$ cat src/rtl/imem_load_ctrl.sv
// imem_load_ctrl: receives program bytes from a serial-to-parallel source and
// writes them into instruction memory. The RISC-V core is held in reset until
// the load completes.
// Optional feature: define LOAD_CHECKSUM_EN to keep an XOR checksum and accept a
// trailer byte that must match it. When the macro is undefined, err is tied to 0.
module imem_load_ctrl #(
    parameter int unsigned    m         = 32,
    parameter logic [m-1:0]   BASE_ADDR = '0
) (
    input  logic         clk,
    input  logic         rst,
    input  logic         start,
    input  logic [m-1:0] len_bytes,
    input  logic         d_valid,
    input  logic [7:0]   data_in,
    output logic         w_en_to_imem,
    output logic         grant,
    output logic [7:0]   out_data_imem,
    output logic [m-1:0] to_imem_addr,
    output logic         busy,
    output logic         done,
    output logic         err,
    output logic         cpu_rst
);

    typedef enum logic [2:0] {IDLE, LOAD, WRITE, GAP, DONE, ERR} state_t;

    state_t       state;
    logic [m-1:0] remaining;

`ifdef LOAD_CHECKSUM_EN
    logic [7:0] checksum;
    logic       trailer;
    logic       trailer_ok;

    // Load sequencer with checksum trailer; every output is registered.
    always_ff @(posedge clk) begin
        if (rst) begin
            state         <= IDLE;
            remaining     <= '0;
            checksum      <= '0;
            trailer       <= 1'b0;
            trailer_ok    <= 1'b0;
            w_en_to_imem  <= 1'b0;
            grant         <= 1'b0;
            out_data_imem <= '0;
            to_imem_addr  <= BASE_ADDR;
            busy          <= 1'b0;
            done          <= 1'b0;
            err           <= 1'b0;
            cpu_rst       <= 1'b1;
        end else begin
            case (state)
                IDLE, DONE, ERR: begin
                    if (start) begin
                        remaining    <= len_bytes;
                        to_imem_addr <= BASE_ADDR;
                        checksum     <= '0;
                        // An empty payload goes straight to the trailer byte.
                        trailer      <= (len_bytes == '0);
                        done         <= 1'b0;
                        err          <= 1'b0;
                        cpu_rst      <= 1'b1;
                        busy         <= 1'b1;
                        state        <= LOAD;
                    end
                end
                LOAD: begin
                    if (d_valid) begin
                        out_data_imem <= data_in;
                        w_en_to_imem  <= ~trailer;
                        grant         <= 1'b1;
                        state         <= WRITE;
                    end
                end
                WRITE: begin
                    w_en_to_imem <= 1'b0;
                    grant        <= 1'b0;
                    state        <= GAP;
                    if (trailer) begin
                        trailer_ok <= (out_data_imem == checksum);
                    end else begin
                        to_imem_addr <= to_imem_addr + m'(1);
                        remaining    <= remaining - m'(1);
                        checksum     <= checksum ^ out_data_imem;
                    end
                end
                GAP: begin
                    if (!d_valid) begin
                        if (trailer) begin
                            busy <= 1'b0;
                            if (trailer_ok) begin
                                done    <= 1'b1;
                                cpu_rst <= 1'b0;
                                state   <= DONE;
                            end else begin
                                err   <= 1'b1;
                                state <= ERR;
                            end
                        end else begin
                            trailer <= (remaining == '0);
                            state   <= LOAD;
                        end
                    end
                end
                default: state <= IDLE;
            endcase
        end
    end
`else
    assign err = 1'b0;

    // Load sequencer without checksum; every output is registered.
    always_ff @(posedge clk) begin
        if (rst) begin
            state         <= IDLE;
            remaining     <= '0;
            w_en_to_imem  <= 1'b0;
            grant         <= 1'b0;
            out_data_imem <= '0;
            to_imem_addr  <= BASE_ADDR;
            busy          <= 1'b0;
            done          <= 1'b0;
            cpu_rst       <= 1'b1;
        end else begin
            case (state)
                IDLE, DONE, ERR: begin
                    if (start) begin
                        remaining    <= len_bytes;
                        to_imem_addr <= BASE_ADDR;
                        if (len_bytes == '0) begin
                            done    <= 1'b1;
                            cpu_rst <= 1'b0;
                            busy    <= 1'b0;
                            state   <= DONE;
                        end else begin
                            done    <= 1'b0;
                            cpu_rst <= 1'b1;
                            busy    <= 1'b1;
                            state   <= LOAD;
                        end
                    end
                end
                LOAD: begin
                    if (d_valid) begin
                        out_data_imem <= data_in;
                        w_en_to_imem  <= 1'b1;
                        grant         <= 1'b1;
                        state         <= WRITE;
                    end
                end
                WRITE: begin
                    w_en_to_imem <= 1'b0;
                    grant        <= 1'b0;
                    to_imem_addr <= to_imem_addr + m'(1);
                    remaining    <= remaining - m'(1);
                    state        <= GAP;
                end
                GAP: begin
                    // Wait for the source to drop d_valid so a held byte is written once.
                    if (!d_valid) begin
                        if (remaining == '0) begin
                            busy    <= 1'b0;
                            done    <= 1'b1;
                            cpu_rst <= 1'b0;
                            state   <= DONE;
                        end else begin
                            state <= LOAD;
                        end
                    end
                end
                default: state <= IDLE;
            endcase
        end
    end
`endif

endmodule
$ cat config.mk
export PLATFORM = ihp-sg13g2
export DESIGN_NAME = imem_load_ctrl
export DESIGN_NICKNAME = d
export VERILOG_FILES = /design/src/rtl/imem_load_ctrl.sv
export SDC_FILE = /design/constraint.sdc
export NUM_CORES = 1
export LEC_CHECK = 0
export ABC_AREA = 1
export BUFFER_PORTS_ARGS = -buffer_cell sg13g2_buf_2
export CORE_UTILIZATION = 56
export CTS_CLUSTER_DIAMETER = 200
export DETAILED_ROUTE_END_ITERATION = 6
export MAX_ROUTING_LAYER = Metal4
export PLACE_DENSITY = 0.9
export SYNTH_ARGS = -nofsm -noshare
export SYNTH_HDL_FRONTEND = slang
export SYNTH_SLANG_ARGS = --single-unit
$ cat constraint.sdc
create_clock -name clk -period 2.6 [get_ports clk]
set_input_delay 0.13 -clock clk [delete_from_list [all_inputs] [get_ports clk]]
set_output_delay 0.13 -clock clk [all_outputs]
set_load 0.01 [all_outputs]
==> impl_summary.md, run 1 <==
Floorplanning
The width of the die is around 150 um. The area of the die is around 24000 um^2. The die height is between 150 and 200 um. After floorplanning, the core was sized to cover approximately 14000 um^2. The number of tap instances is 0. For this configuration, the core starts out at a cell density of 0.5697.

The number of top-level pins is 90. The row count is 31.

Outcome
The run finished, with violations left. The final reports fail on max-fanout violations.

Yosys
The proportion of netlist area held by the largest area contributor is 0.4891. In this run the mean area of a mapped cell was 14.44 um^2. After synthesis, the cell types taking the most area are sg13g2_dfrbpq_1 49%, sg13g2_nand2_1 7.3%, sg13g2_a21oi_1 7.1%. After synthesis, the most frequently instantiated cells are 80 x sg13g2_nand2_1, 79 x sg13g2_dfrbpq_1, 71 x sg13g2_inv_1. For this run, the number of Yosys warnings is 1. For this run, the register share of the synthesized area comes to 0.4891.

The biggest area contributor in the post-synthesis netlist is sg13g2_dfrbpq_1. Synthesis handed over a netlist of around 550 instances. Among all flip-flop cells after synthesis, the most frequent one is sg13g2_dfrbpq_1. The post-synthesis cell area is 7914 um^2. The netlist uses 28 different library cells. The synthesis-stage register bit count is a little under 80.

The most frequent cell after synthesis is sg13g2_nand2_1.

Setup path
The launch instance of the worst register-to-register path is to_imem_addr[2]. The critical path depth in cells is 20. The slowest stage of the critical path is the sg13g2_dfrbpq_2 cell.

The signal on the critical path passes through nand3_1 -> nor2_2 -> nand2_2 -> nor2_2 -> nand2_2 -> nor3_2 -> nand2_2 -> nor2_2 -> nand2_2 -> nor3_2 -> nand3_1 -> nor3_2 -> nand3_1 -> nor3_2 -> nand3_1 -> nor3_2 -> nand2_2 -> nand2_1 -> nand2_1 -> nor2_1. The kind of launch point of the worst setup path is a register. The end of the worst register-to-register path is to_imem_addr[31]. The capturing element of the worst setup path is to_imem_addr[31]. The biggest fanout along the worst timing path is 4. STA puts the critical path data arrival time at roughly 2.6 ns. Counting cells, the worst reg-to-reg path comes to 20. The stage delay of the slowest cell on the critical path is about 0.20 ns. The type of the setup path with the least slack is register to register. The worst setup path is captured at a register.

For flop-to-flop paths, the worst setup slack is between 0.15 and 0.2 ns. At the worst endpoint, the required time is roughly 2.8 ns. The critical path's top delay family is simple AND/OR/NAND/NOR gates. Together, buffers and inverters on the worst path number 0.

The start point of the critical path is to_imem_addr[2].

Final layout
Relative to the synthesized area, the layout overhead comes to 28.40%. The count of filler cells inserted in the layout is roughly 640. The antenna cell count is 0. Registers take around 3900 um^2. The area used by multi-input combinational logic is 3446 um^2. The filler-free cell count of the finished design is a little under 800. Of the cells placed in the final design, the portion with a size suffix greater than 1 is 0.1675. In the final design database the tool counted roughly 830 nets.

Clocking
The H-tree depth is 4. The total clock sinks is between 70 and 80. TritonCTS built the clock tree. Counting along the longest clock path gives a buffer depth of 2. After clock tree synthesis, the clock-pin slew on the worst setup and hold paths is about 0.03 ns. The clock buffer count from CTS is 17. The later pin in the worst-skew pair is clocked with a latency of 0.34 ns. The tree is rooted in a sg13g2_buf_4.

GRT
In the global route stage, overall resource usage came out at 0.1333. The busiest layer in global routing is Metal2. The initial antenna violation count is 0.

The via count of the first global-routing pass is between 4000 and 5000. In the global route stage, Metal4 resource usage came out at 0.003477. For this run, global-route usage on Metal3 was measured as 0.1321. The Metal2 capacity usage during global routing is 0.2646. The remaining global-route overflow is 0. Entering global routing, the biggest net connects 17 pins. The first global-routing pass estimated around 27 mm of wire.

Route
Using the TritonRoute via totals, the vias-per-cell ratio works out to slightly below 6. The Metal4 wire length is ~1.0 mm. The final route contains between 4000 and 5000 vias. The post-detailed-route count of antenna-violating nets is 0.

The post-route Metal2 wirelength is around 9 mm. The remaining routing DRC violations is 0. The sum of routed wire length over all layers is approximately 17 mm.

The first routing iteration left 290 violations. Before antenna repair, the detailed router went through 7 iterations. The Metal3 routed wirelength is around 6.7 mm.

Dividing the detail-routed wire length by the instance count gives between 20 and 25 um.

STA
The measured slew at the worst slew-check pin is about 0.37 ns. The final number of max-transition violations is 0. For this run, the top clock speed supported by timing is about 0.41 GHz. The worst slew slack as a fraction of its limit is 0.8514.

The max-fanout violation count is 1. The number of hold violations in the final report is 0. For the final database, setup skew stands at approximately 0.0035 ns. Setup repair after global routing could not meet its margin everywhere.

The final period utilization is 0.9319. The final-layout worst hold slack is approximately 0.021 ns. Setup violations remaining at the end of the flow were counted as 0. The shortest clock period the worst path allows after layout is approximately 2.4 ns. The total negative slack is 0 ns.

Placed design
The count of port buffers added during placement is 88. The post-placement cell count is roughly 730. The detailed placement HPWL is approximately 13 mm. Routability-driven placement finished with a final weighted congestion of roughly 0.63.

Power and ir drop
Of the total power, registers draw 0.561. In this run the power spent charging and discharging nets is 0.8157 mW. In this run the power density over the cells is 333.4 nW/um^2.

The analysis attributes to cell leakage a power of roughly 290 nW. The peak supply drop is about 0.0040 V. The relative contribution of the clock network to total power is 0.230.

The fraction of power spent switching nets is 0.2407. The fraction of power consumed by combinational cells is 0.209. The cell internal power dissipation is approximately 2.6 mW.

Worst hold path
The worst hold path belongs to the class primary input to register.

Job
Max-cap violations in this run came to 0.
stage by stage:
stage	cell area, um^2	power (mW)	utilization	setup WS, ns
after floorplan	8481	2.350	-	0.2198
final	10160	3.389	0.7315	0.1769
after global routing	10160	3.545	0.7315	-0.03931
after CTS	9959	3.351	0.7169	0.01306
after detailed placement	9386	2.563	0.6756	-0.1516
after global placement	9386	2.524	0.6756	0.08321
repair_timing:
item | 4_1_cts | 5_1_grt
endpoints found under the hold margin | 10 | 1
setup buffers | 3 | 22
pin swaps | 4 | 18
hold buffers | 9 | 1
resized for setup | 2 | 8
setup endpoints to repair | 6 | 24
worst min-delay path, cell delays in order:
cell            delay (ns)
sg13g2_buf_2          0.06
sg13g2_o21ai_1        0.10
sg13g2_a21oi_1        0.04
worst min path at each step:
stage	from	end	slack [ns]	cells past startpoint
after CTS	d_valid	state[1]	0.001	3
after detailed placement	out_data_imem[5]	out_data_imem[5]	0.28	2
after floorplan	len_bytes[0]	remaining[0]	0.24	2
after global placement	out_data_imem[2]	out_data_imem[2]	0.27	2
final	data_in[6]	out_data_imem[6]	0.02	3
after global routing	data_in[0]	out_data_imem[0]	0.001	3
power groups by stage:
| stage | logic, mW | registers, mW | clock network [mW] |
|---|---|---|---|
| after floorplan | 0.439 | 1.91 | 0 |
| after global placement | 0.612 | 1.91 | 0 |
| after detailed placement | 0.645 | 1.92 | 0 |
| after CTS | 0.658 | 1.90 | 0.792 |
| after global routing | 0.791 | 1.91 | 0.841 |
| final | 0.707 | 1.90 | 0.780 |
placed cells by master (no fill, tap or decap), drive strengths merged:
cell         count
or3              1
inv             72
xor2             1
nor2b           11
a221oi          21
dfrbpq          79
a22oi           28
nand2b           7
nand3           17
xnor2            5
a21o             3
buf            176
o21ai           44
tiehi           79
and2             4
nand4            4
tielo            1
nor4             9
nand3b           2
nand2           84
or2              1
a21oi           62
nor2            42
dlygate4sd3     10
nor3            19
metal layers:
| layer | share of wire | up-vias |
|---|---|---|
| Metal1 | - | 2318 |
| Metal3 | 0.40 | 192 |
| Metal4 | 0.062 | 0 |
| Metal2 | 0.54 | 2025 |
| Metal5 | 0 | - |
cell families (layout without fill, tap and decap cells):
| group | count (synthesis) | after routing | synth area share |
|---|---|---|---|
| AOI/OAI and AO/OA | 158 | 158 | 0.2032 |
| xor gates and xnor gates | 6 | 6 | 0.01101 |
| DFF | 79 | 79 | 0.4891 |
| buffers and inverters | 102 | 258 | 0.07750 |
| and+or+nand+nor | 201 | 201 | 0.2174 |
| other | 2 | 80 | 0.001834 |
state kept, by name, summed over array words and instances, names as in the netlist:
name,count
remaining,32
cpu_rst,1
grant,1
to_imem_addr,32
state,3
done,1
out_data_imem,8
busy,1
cell type report:
cell class | count | area share
Clock buffer | 17 | 0.03856
Clock inverter | 1 | 0.0005356
Inverter | 71 | 0.03803
Multi-Input combinational cell | 365 | 0.3390
Sequential cell | 79 | 0.3812
Tie cell | 80 | 0.05713
Timing Repair Buffer | 169 | 0.1455
Power figures use the tool's default switching activity.
==> inputs of run 2 (changes only) <==
CORE_MARGIN = 17   (was default)
==> impl_summary.md, run 2 (same netlist as run 1, synthesis figures left out) <==
Outcome
The run finished, with violations left. The final reports fail on max-fanout violations, negative setup slack.

Setup path
In this run the critical register-to-register path is launched from to_imem_addr[2]. The slowest stage of the critical path is the sg13g2_dfrbpq_2 cell. The required time reported for the critical path endpoint is 2.80 ns (about the same). The cell seen most often among critical-path stages is sg13g2_buf_1. The biggest fanout along the worst timing path is 4 (unchanged). The data arrival time of the critical path came to 2.98 ns (+0.34 ns). The end of the worst register-to-register path is to_imem_addr[13]. The worst setup path is of the register to register kind.

The stage delay of the slowest cell on the critical path came to 0.20 ns (about the same). The kind of launch point of the worst setup path is a register. The sort of element at the end of the critical path is a register.

The setup slack on the worst flop-to-flop path is -0.18 ns (-0.36 ns). The cell count of the worst reg-to-reg path is 28 (+40%).

Route
The remaining routing DRC violations is 0 (unchanged). The sum of routed wire length over all layers is 19.98 mm (+18%). The Metal4 wire length came to 2.312 mm (+120%). The post-route Metal2 wirelength is 10.21 mm (+11%). The post-detailed-route count of antenna-violating nets came to 0 (unchanged). The number of vias after detailed routing came to 5210 (+15%). The number of iterations in the first detailed-routing pass is 5 (-2). The Metal3 routed wirelength is 7.453 mm (+11%).

The count of routing violations after the opening detailed-route iteration was 476 (+64%). The post-detailed-route via-to-cell ratio came to 6.115 (+5.4%). The routed wire length per instance is 23.44 um (+8.0%).

Worst hold path
The hold-critical path endpoint is out_data_imem[1]. In this run the most critical hold path is launched from data_in[1]. The number of cells traversed by the worst hold path is 3 (unchanged). The worst hold-check path type is primary input to register.

STA
The worst slew slack as a fraction of its limit is 0.8035 (-0.04788). The highest clock rate was 0.3593 GHz (-13%). The count of endpoints failing setup in the final report is 8 (+8).

Setup repair after global routing could not meet its margin everywhere. The final period utilization is 1.070 (+0.1384). The final worst slack is -0.1830 ns (-0.3600 ns). The final number of max-transition violations is 0 (unchanged). The number of hold violations in the final report is 0 (unchanged). The shortest clock period the worst path allows after layout is 2.783 ns (+0.3600 ns). The measured slew at the worst slew-check pin came to 0.4926 ns (+0.1200 ns). The setup clock skew after layout is 0.006482 ns (+0.002966 ns).

The max-fanout violation count was 1 (unchanged).

Final layout
The share of cells above drive strength 1 is 0.1714 (+0.003842). In the layout the commonest cells are 136 x sg13g2_buf_1, 93 x sg13g2_buf_2, 79 x sg13g2_tiehi, 75 x sg13g2_nand2_1, 74 x sg13g2_dfrbpq_1. The final cell utilization of the core is 0.7969 (+0.06541). Leaving out fill and tap cells, the most frequent cell in the layout is sg13g2_buf_1. The layout-stage area growth over the synthesis result is 35.37%. The antenna cell count was 0 (unchanged).

The number of nets in the layout is 897 (+8.5%). The largest registers in the layout are remaining (32), to_imem_addr (32), out_data_imem (8). The count of filler cells inserted in the layout is 524 (-18%). The cell area after layout came to 10710 um^2 (+5.4%).

Clocking
The insertion delay of the later-clocked pin in the worst-skew pair came to 0.33 ns (about the same). The H-tree depth is 4 (unchanged). The total clock sinks is 79 (unchanged). The buffer levels on the longest clock path is 2 (unchanged). The clock transition at the register clock pins on the worst setup and hold paths after CTS is 0.04 ns (about the same). In this run the clock root is driven by a sg13g2_buf_4. The CTS tree is done.

The clock buffer count from CTS was 17 (unchanged).

Floorplanning
The area of the die is 23370 um^2 (-1.3%). The die height is 152.9 um (-0.65%). The placeable core region is 13440 um^2 (-3.2%). The number of top-level pins is 90 (unchanged). The number of tap instances is 0 (unchanged). The starting density of the core is 0.5887 (+0.01899). The width of the die came to 152.9 um (-0.65%).

The row count is 30 (-3.2%).

Power and ir drop
The peak supply drop is 0.007006 V (+73%). The leakage power total is 241.8 nW (-16%). The total power per unit cell area is 322.7 nW/um^2 (-3.2%).

GRT
The remaining global-route overflow is 0 (unchanged). The via count of the first global-routing pass came to 4260 (-0.61%). The largest net degree at the start of global routing is 17 (unchanged). The initial antenna violation count came to 0 (unchanged). The wire length of the first global-routing pass is 26.39 mm (-0.49%). The global-route total usage across every layer is 0.1343 (+0.0009985).

Placed design
The detailed placement HPWL was 12.95 mm (-0.83%). The instance area at placement was 9386 um^2 (unchanged). The count of port buffers added during placement was 88 (unchanged). The placer's final routability congestion estimate is 0.6351 (+0.36%).

Job
The max-cap violation count was 0 (unchanged).
-- run 2: worst max path at each step --
stage | start | end | slack (ns) | cells after the start
3_5_place_dp | to_imem_addr[1] | to_imem_addr[28] | -0.08 | 20
4_1_cts | to_imem_addr[1] | to_imem_addr[28] | -0.005 | 20
3_3_place_gp | to_imem_addr[1] | to_imem_addr[28] | 0.12 | 20
6_report | to_imem_addr[2] | to_imem_addr[13] | -0.18 | 28
2_1_floorplan | to_imem_addr[0] | to_imem_addr[28] | 0.22 | 20
5_1_grt | to_imem_addr[2] | to_imem_addr[13] | -0.34 | 28
-- run 2: report_power, final --
part / switching (mW) / internal (mW)
clock network: 0.322 / 0.465
logic: 0.469 / 0.292
registers: 0.0684 / 1.84
-- run 2: what timing repair did --
item | in CTS | in global routing
endpoints found under the hold margin | 8 | 3
setup buffers | 3 | 92
resized for setup | 2 | 23
pin swaps | 4 | 29
hold buffers | 7 | 3
setup endpoints to repair | 5 | 24
-- run 2: final cells by class --
cell class	instances	area (um^2)	area share
tie	80	580.6	0.05419
clock inverter	1	5.443	0.0005080
sequential	79	3879	0.3621
clock buffer	17	391.9	0.03658
timing repair buffer	239	1994	0.1861
multi-input combinational	365	3475	0.3243
inverter	71	388.3	0.03624
-- run 2: per-layer routing --
layer   vias up  track usage  share of wire
Metal5        -            -              0
Metal4        0     0.004081           0.12
Metal3      402       0.1313           0.37
Metal2     2354       0.2684           0.51
Metal1     2454            -              -
-- run 2: stage by stage --
step / power [mW] / TNS (ns) / hold WS (ns) / instances / setup slack [ns]
global route: 3.596 / -3.770 / 0.0008158 / 852 / -0.3391
detailed placement: 2.560 / -0.1565 / 0.2789 / 729 / -0.08457
global placement: 2.522 / 0 / 0.2753 / 729 / 0.1175
floorplan: 2.350 / 0 / 0.2391 / 626 / 0.2198
finish: 3.457 / -0.4381 / 0.009099 / 852 / -0.1830
CTS: 3.343 / -0.005278 / 0.00009473 / 757 / -0.005278
-- run 2: worst max-delay path, delay by kind of cell, from the launching register on --
family	cells	cell delay, ns
buffers and inverters	17	1.28
AND/OR/NAND/NOR	10	1.10
flip-flops	1	0.20
AO/OA/AOI/OAI	1	0.08
